<file path="config.mk">
export PLATFORM = asap7
export DESIGN_NAME = hazard_scoreboard
export DESIGN_NICKNAME = d
export VERILOG_FILES = /design/src/rtl/hazard_scoreboard.sv
export SDC_FILE = /design/constraint.sdc
export NUM_CORES = 1
export LEC_CHECK = 0
export ABC_AREA = 1
export BUFFER_PORTS_ARGS = -buffer_cell BUFx2_ASAP7_75t_R
export CAP_MARGIN = 30
export CORE_UTILIZATION = 50
export CORNER = BC
export CTS_CLUSTER_SIZE = 16
export DETAILED_ROUTE_END_ITERATION = 16
export PLACE_DENSITY = 0.76
export REMOVE_ABC_BUFFERS = 1
export SETUP_SLACK_MARGIN = 15.0
export SLEW_MARGIN = 40
export SYNTH_ARGS = -nofsm -noshare
export SYNTH_HDL_FRONTEND = slang
export SYNTH_SLANG_ARGS = --single-unit
</file>
<file path="constraint.sdc">
# times in ps, capacitances in fF
create_clock -name clk -period 310 [get_ports clk]
set_input_delay 46.5 -clock clk [delete_from_list [all_inputs] [get_ports clk]]
set_output_delay 46.5 -clock clk [all_outputs]
set_load 1 [all_outputs]
</file>
<file path="src/rtl/hazard_scoreboard.sv">
// Register-read hazard scoreboard: per-register countdown of cycles until a
// pending result can be forwarded, with flush and a stall watchdog.
module hazard_scoreboard #(
  parameter int REG_AW    = 5,
  parameter int LAT_W     = 3,
  parameter int STALL_W   = 8,
  parameter int MAX_STALL = 64
) (
  input  logic                 clk,
  input  logic                 rst_n,
  input  logic [REG_AW-1:0]    rs1_rr,
  input  logic [REG_AW-1:0]    rs2_rr,
  input  logic                 use_rs1,
  input  logic                 use_rs2,
  input  logic                 issue_valid,
  input  logic                 issue_we,
  input  logic [REG_AW-1:0]    issue_rd,
  input  logic [LAT_W-1:0]     issue_lat,
  input  logic                 flush,
  output logic                 h_lock,
  output logic [2**REG_AW-1:0] busy_vec,
  output logic                 stall_timeout
);

  localparam int NREG = 2**REG_AW;

  logic [LAT_W-1:0]   cnt_q [NREG];
  logic [LAT_W-1:0]   cnt_d [NREG];
  logic [STALL_W-1:0] stall_run_q;
  logic [STALL_W-1:0] stall_run_d;
  logic               stall_timeout_q;
  logic               stall_timeout_d;
  logic               hit1;
  logic               hit2;
  logic               issue;

  function automatic logic [LAT_W-1:0] dec(
    input logic [LAT_W-1:0] x
  );
    return (x == '0) ? '0 : x - LAT_W'(1);
  endfunction

  always_comb begin
    hit1   = use_rs1 && (rs1_rr != '0)
          && (cnt_q[rs1_rr] != '0);
    hit2   = use_rs2 && (rs2_rr != '0)
          && (cnt_q[rs2_rr] != '0);
    h_lock = hit1 || hit2;
    issue  = issue_valid && !h_lock && !flush;
  end

  // cnt holds remaining stall cycles: a latency-L producer leaves L-1.
  always_comb begin
    for (int r = 0; r < NREG; r++) begin
      cnt_d[r] = dec(cnt_q[r]);
      if (flush) begin
        cnt_d[r] = '0;
      end else if (issue && issue_we && r != 0
                   && issue_rd == REG_AW'(r)) begin
        if (issue_lat > cnt_q[r])
          cnt_d[r] = dec(issue_lat);
      end
    end
  end

  always_comb begin
    for (int r = 0; r < NREG; r++)
      busy_vec[r] = (cnt_q[r] != '0);
  end

  always_comb begin
    stall_run_d     = '0;
    stall_timeout_d = stall_timeout_q;
    if (!flush && h_lock) begin
      if (stall_run_q != '1)
        stall_run_d = stall_run_q + STALL_W'(1);
      else
        stall_run_d = stall_run_q;
      if (stall_run_q >= STALL_W'(MAX_STALL - 1))
        stall_timeout_d = 1'b1;
    end else if (flush && h_lock) begin
      if (stall_run_q >= STALL_W'(MAX_STALL - 1))
        stall_timeout_d = 1'b1;
    end
  end

  always_ff @(posedge clk or negedge rst_n) begin
    if (!rst_n) begin
      for (int r = 0; r < NREG; r++)
        cnt_q[r] <= '0;
      stall_run_q     <= '0;
      stall_timeout_q <= 1'b0;
    end else begin
      for (int r = 0; r < NREG; r++)
        cnt_q[r] <= cnt_d[r];
      stall_run_q     <= stall_run_d;
      stall_timeout_q <= stall_timeout_d;
    end
  end

  assign stall_timeout = stall_timeout_q;

endmodule
</file>
==> flow_metrics.env, run 1 <==
export IMPL_setup_violations=0
export IMPL_clk_latency_ps=55
export IMPL_post_synth_cell_area_avg_sq_um=0.116
export IMPL_io_pin_count=59
export IMPL_p_leak_uw=0.108
export IMPL_gr_total_overflow=0
export IMPL_grt_pass1_wl_mm=6.09
export IMPL_vias=13296
export IMPL_hp_class="in -> reg"
export IMPL_start_kind="flop"
export IMPL_ys_top_cells_by_count="NOR2x1, INVx1, AO21x1, OAI21x1, DFFASRHQNx1"
export IMPL_final_area_sq_um=185
export IMPL_ys_dominant_reg_cell="DFFASRHQNx1"
export IMPL_drt_pass1_iter_count=4
export IMPL_core_sq_um=328
export IMPL_vias_per_cell=7.41
export IMPL_synth_top_cell_area_share_pct=24.1
export IMPL_rr_worst_depth=15
export IMPL_grtUsageTotal_pct=11.8
export IMPL_status="completed"
export IMPL_cts_max_level=3
export IMPL_post_place_ws_ps=2.02
export IMPL_drcViolationCount=0
export IMPL_yosysMostFrequentCell="NOR2x1"
export IMPL_die_area_sq_um=407
export IMPL_min_delay_start="flush"
export IMPL_synthCells=1427
export IMPL_end_kind="output port"
export IMPL_slowest_delay_ps=54
export IMPL_crit_required_ps=264
export IMPL_finalCriticalPeriod_ps=299
export IMPL_hpwlAfterDp_mm=2.97
export IMPL_grt_pass1_vias=11754
export IMPL_reg2reg_setup_slack_ps=20
export IMPL_rsz0062_at_grt="true"
export IMPL_period_share_pct=96.3
export IMPL_path_max_fanout=4
export IMPL_cts_buffers=9
export IMPL_ant_nets=0
export IMPL_die_y_microns=20.2
export IMPL_postPlaceCellArea_sq_um=177
export IMPL_initial_core_util_pct=50.3
export IMPL_synthesis_area_sq_um=165
export IMPL_ys_top_cells_by_area="DFFASRHQNx1, NOR2x1, OAI21x1"
export IMPL_layout_drive_gt1_share_pct=27.8
export IMPL_crit_family="simple AND/OR/NAND/NOR gates"
export IMPL_drt_initial_drc_count=218
export IMPL_worstPathArrival_ps=252
export IMPL_grt_max_degree=58
export IMPL_finalClockSkew_ps=6.34
export IMPL_cp_startpoint="cnt_q[27]"
export IMPL_avgRoutedWirePerCell_microns=2.24
export IMPL_synth_seq_cells=105
export IMPL_fmax_mhz=3350
export IMPL_ctsLongestPathBuffers=2
export IMPL_cts_tree="done"
export IMPL_r2r_start="cnt_q[55]"
export IMPL_gp_congestion=0.617
export IMPL_ys_warn_count=1
export IMPL_cts_root_buf="BUFx4"
export IMPL_cp_cell_sequence="INVx2 > BUFx3 > NAND2x1 > NAND3x1 > NOR2x2 > INVx2 > NAND2x1 > AOI21x1 > NAND2x2 > NAND2x2 > BUFx3"
export IMPL_min_to="cnt_q[95]"
export IMPL_area_delta_synth_final_pct=12.0
export IMPL_die_width_microns=20.2
export IMPL_wirelength_m2_mm=1.35
export IMPL_utilization_pct=56.3
export IMPL_tightest_slew_ps=176
export IMPL_synth_largest_area_cell="DFFASRHQNx1"
export IMPL_power_per_cell_area_nw_per_um2=8190
export IMPL_cts_sinks=105
export IMPL_critical_path_class="reg -> out"
export IMPL_r2r_end="cnt_q[25]"
export IMPL_hold_depth=3
export IMPL_worst_slack_ps=11.5
export IMPL_row_count=67
export IMPL_fin_tns_setup_ps=0
export IMPL_yosysSeqAreaShare_pct=24.1
export IMPL_finalHoldViolCount=0
export IMPL_fillers=1793
export IMPL_crit_slowest_cell="DFFASRHQNx1"
export IMPL_async_flop_share_pct=100
export IMPL_relSlewSlack_pct=45.0
export IMPL_m4_length_microns=553
export IMPL_clk_pin_slew_worst_paths_ps=30
export IMPL_synth_cell_types=40
export IMPL_n_antenna_cell=0
export IMPL_max_vdd_ir_drop_v=0.00249
export IMPL_worstPathBufferInverterCount=4
export IMPL_wl_mm=4.02
export IMPL_final_nets=1681
export IMPL_drv_cap=0
export IMPL_io_buffers=58
export IMPL_final_max_slew_viol_count=0
export IMPL_dr_wl_m3_mm=2.03
power by group:
group	total [uW]	internal (uW)	leakage (uW)	switching (uW)
logic	828	349	0.0955	480
clock network	320	138	0.00152	182
registers	365	334	0.0105	31.2
registers in the layout, summed over array words and instances, names as in the netlist:
name,cells
cnt_q,96
stall_run_q,8
stall_timeout,1
cell families after synthesis:
logic type / synth area share, %
buffers and inverters: 8.64
other: 0.0265
adders and majority gates: 1.99
DFF: 24.1
and+or+nand+nor: 37.9
AOI/OAI and AO/OA: 26.5
xor gates and xnor gates: 0.777
worst max path at each step:
stage | slack, ps | end | cells past startpoint
after floorplan | -564 | cnt_q[66] | 7
after global placement | 0.6 | cnt_q[82] | 15
after detailed placement | 2 | cnt_q[81] | 15
after CTS | 12 | h_lock | 11
after global routing | 5 | h_lock | 11
final | 11 | h_lock | 11
area by class of cell:
class / count / area [sq um] / share of cell area, %
inverter: 169 / 7.74 / 4.19
clock inverter: 3 / 0.248 / 0.134
timing repair buffer: 175 / 15.5 / 8.36
sequential: 105 / 39.8 / 21.5
multi-input combinational: 1091 / 112 / 60.3
clock buffer: 13 / 1.63 / 0.883
tap: 134 / 3.91 / 2.11
tie: 105 / 4.59 / 2.48
tightest hold or removal path: stages:
cell	delay (ps)
BUFx2	10
BUFx2	15
NOR3x1	10
metal layers:
layer | global-route usage, % | part of all wire [%]
M2 | 28.1 | 34
M3 | 24.8 | 51
M4 | 2.02 | 14
M5 | 2.34 | 1.8
M6 | 0 | 0.10
M7 | 0.193 | 0.17
per-stage QoR:
step           instances  total power (uW)  hold WS [ps]
2_1_floorplan       1470              1030          29.6
3_3_place_gp        1719              1140          45.8
3_5_place_dp        1719              1150          46.9
5_1_grt             1795              1560          10.2
4_1_cts             1774              1500         0.568
6_report            1795              1510          11.2
layout by cell type (no fill, tap or decap), drive strengths merged, types with 31 or more instances in the layout:
cell	n
AND2	70
INV	172
OAI21	130
NAND2	127
AOI21	39
BUF	188
OA21	65
AND5	31
NOR2	373
AO21	147
TIEHI	105
DFFASRHQN	105
timing repair:
| action | 4_1_cts | 5_1_grt |
|---|---|---|
| pin swaps | 13 | 8 |
| hold endpoints to repair | 0 | 1 |
| hold buffers | 0 | 1 |
| setup buffers | 39 | 19 |
| endpoints found under the setup margin | 1 | 13 |
| resized for setup | 13 | 2 |
Power figures use the tool's default switching activity.
==> run 2, diff against run 1 <==
--- a/config.mk
+++ b/config.mk
@@ -12,6 +12,7 @@
 export CORNER = BC
 export CTS_CLUSTER_SIZE = 16
 export DETAILED_ROUTE_END_ITERATION = 16
+export GPL_ROUTABILITY_DRIVEN = 1
 export PLACE_DENSITY = 0.76
 export REMOVE_ABC_BUFFERS = 1
 export SETUP_SLACK_MARGIN = 15.0
==> constraint.sdc (replaced) <==
# times in ps, capacitances in fF
create_clock -name clk -period 290 [get_ports clk]
set_input_delay 43.5 -clock clk [delete_from_list [all_inputs] [get_ports clk]]
set_output_delay 43.5 -clock clk [all_outputs]
set_load 1 [all_outputs]
==> flow_metrics.env, run 2 (same netlist as run 1, synthesis figures left out) <==
export IMPL_max_vdd_ir_drop_v=0.00291
export IMPL_setup_violations=1
export IMPL_vias_per_cell=7.33
export IMPL_drt_pass1_iter_count=4
export IMPL_wirelength_m2_mm=1.33
export IMPL_avgRoutedWirePerCell_microns=2.20
export IMPL_rr_worst_depth=15
export IMPL_period_share_pct=106
export IMPL_area_delta_synth_final_pct=15.6
export IMPL_final_max_slew_viol_count=0
export IMPL_finalHoldViolCount=0
export IMPL_cts_sinks=105
export IMPL_relSlewSlack_pct=49.5
export IMPL_crit_slowest_cell="DFFASRHQNx1"
export IMPL_clk_latency_ps=56
export IMPL_hpwlAfterDp_mm=3.00
export IMPL_crit_family="simple AND/OR/NAND/NOR gates"
export IMPL_pwr_share_seq_pct=23.6
export IMPL_crit_required_ps=247
export IMPL_ctsLongestPathBuffers=2
export IMPL_status="complete, but fails checks"
export IMPL_mostFrequentLayoutCells="NOR2x1, INVx1, AO21x1, OAI21x1, BUFx3"
export IMPL_path_max_fanout=5
export IMPL_post_place_ws_ps=-12.0
export IMPL_cp_common_cell="AOI21x1"
export IMPL_grtUsageTotal_pct=12.0
export IMPL_p_clk_share_pct=20.9
export IMPL_hold_depth=3
export IMPL_largest_reg_flops=96
export IMPL_mostFrequentLayoutCell="NOR2x1"
export IMPL_worstPathArrival_ps=264
export IMPL_grt_max_degree=55
export IMPL_vias=13419
export IMPL_layout_drive_gt1_share_pct=29.5
export IMPL_ant_nets=0
export IMPL_final_nets=1716
export IMPL_row_count=67
export IMPL_final_area_sq_um=191
export IMPL_p_switching_uw=765
export IMPL_slowest_delay_ps=58
export IMPL_worst_slack_ps=-17.4
export IMPL_fmax_mhz=3250
export IMPL_p_comb_share_pct=55.6
export IMPL_die_width_microns=20.2
export IMPL_hp_class="in -> reg"
export IMPL_core_sq_um=328
export IMPL_drv_cap=0
export IMPL_swShare_pct=46.4
export IMPL_p_int_uw=883
export IMPL_worstPathBufferInverterCount=3
export IMPL_postPlaceCellArea_sq_um=182
export IMPL_cts_tree="done"
export IMPL_clk_pin_slew_worst_paths_ps=31
export IMPL_regMostFlops="cnt_q"
export IMPL_cts_buffers=9
export IMPL_die_y_microns=20.2
export IMPL_wl_mm=4.03
export IMPL_seq_area_sq_um=39.8
export IMPL_cp_cell_sequence="AND2x2 > NAND2x1 > NAND2x1 > NOR2x2 > INVx2 > AOI21x1 > AOI21x1 > AOI21x1 > NAND2x2 > BUFx3 > NAND2x2 > BUFx3"
export IMPL_finalCriticalPeriod_ps=307
export IMPL_reg2reg_setup_slack_ps=5
export IMPL_n_antenna_cell=0
export IMPL_drcViolationCount=0
export IMPL_cp_num_cells=12
export IMPL_fillers=1769
export IMPL_gp_congestion=0.599
export IMPL_cts_root_buf="BUFx4"
export IMPL_tightest_slew_ps=161
export IMPL_grt_pass1_vias=12340
export IMPL_dr_wl_m3_mm=2.06
export IMPL_grt_pass1_wl_mm=6.26
export IMPL_end_kind="output port"
export IMPL_multiInputGateArea_sq_um=112
export IMPL_cts_max_level=3
export IMPL_p_total_uw=1650
export IMPL_io_buffers=58
export IMPL_initial_core_util_pct=50.3
export IMPL_violations="negative setup slack"
export IMPL_m4_length_microns=578
export IMPL_die_area_sq_um=407
export IMPL_p_leak_uw=0.114
export IMPL_rsz0062_at_grt="true"
export IMPL_critical_path_class="reg -> out"
export IMPL_drt_initial_drc_count=197
export IMPL_finalClockSkew_ps=7.15
export IMPL_io_pin_count=59
export IMPL_power_per_cell_area_nw_per_um2=8640
export IMPL_start_kind="flop"
export IMPL_gr_total_overflow=0
==> run 2: final cells by class <==
cell class,instances,share of cell area [%]
Multi-Input combinational cell,1091,58.7
Clock inverter,5,0.497
Tap cell,134,2.05
Sequential cell,105,20.9
Inverter,169,4.04
Tie cell,105,2.41
Timing Repair Buffer,210,10.7
Clock buffer,11,0.695
==> run 2: tightest hold or removal path: cells and delay by family <==
kind | cells | cell delay, ps
buffers and inverters | 2 | 24
and+or+nand+nor | 1 | 10
==> run 2: final timing paths <==
| path | from | endpoint |
|---|---|---|
| setup / recovery | cnt_q[10] | h_lock |
| hold / removal | flush | cnt_q[95] |
| setup reg to reg | cnt_q[55] | cnt_q[33] |
| hold reg to reg | stall_timeout | stall_timeout |
| max in group asynchronous | rst_n | cnt_q[2] |
| min in group asynchronous | rst_n | cnt_q[58] |
==> run 2: per-stage QoR <==
step	hold slack, ps	std cells	TNS (ps)	utilization (%)
6_report	6.54	1830	-17.4	58.1
4_1_cts	7.22	1810	-20.3	57.1
5_1_grt	5.94	1830	-38.4	58.1
3_3_place_gp	45.9	1766	-445	55.5
3_5_place_dp	46.1	1766	-521	55.5
2_1_floorplan	26.6	1470	-52267	-
==> run 2: power groups by stage <==
stage | Combinational [uW] | Clock [uW] | Sequential [uW]
2_1_floorplan | 688 | 0 | 409
3_3_place_gp | 848 | 0 | 403
3_5_place_dp | 857 | 0 | 404
4_1_cts | 894 | 343 | 388
5_1_grt | 952 | 360 | 391
6_report | 916 | 344 | 388
==> run 2: layer usage <==
metal	up-vias	track usage, %	part of all wire, %
M2	7298	27.3	33
M5	2	2.05	1.7
M1	5082	-	-
M4	86	3.09	14
M7	-	0	0
M6	0	0	0
M3	951	25.7	51
==> run 2: repair_timing <==
| item | in CTS | in global routing |
|---|---|---|
| cloned | 0 | 0 |
| hold buffers | 1 | 0 |
| endpoints found under the setup margin | 53 | 75 |
| setup buffers | 27 | 20 |
| pin swaps | 8 | 61 |
| hold endpoints to repair | 1 | 0 |
| resized for setup | 10 | 33 |
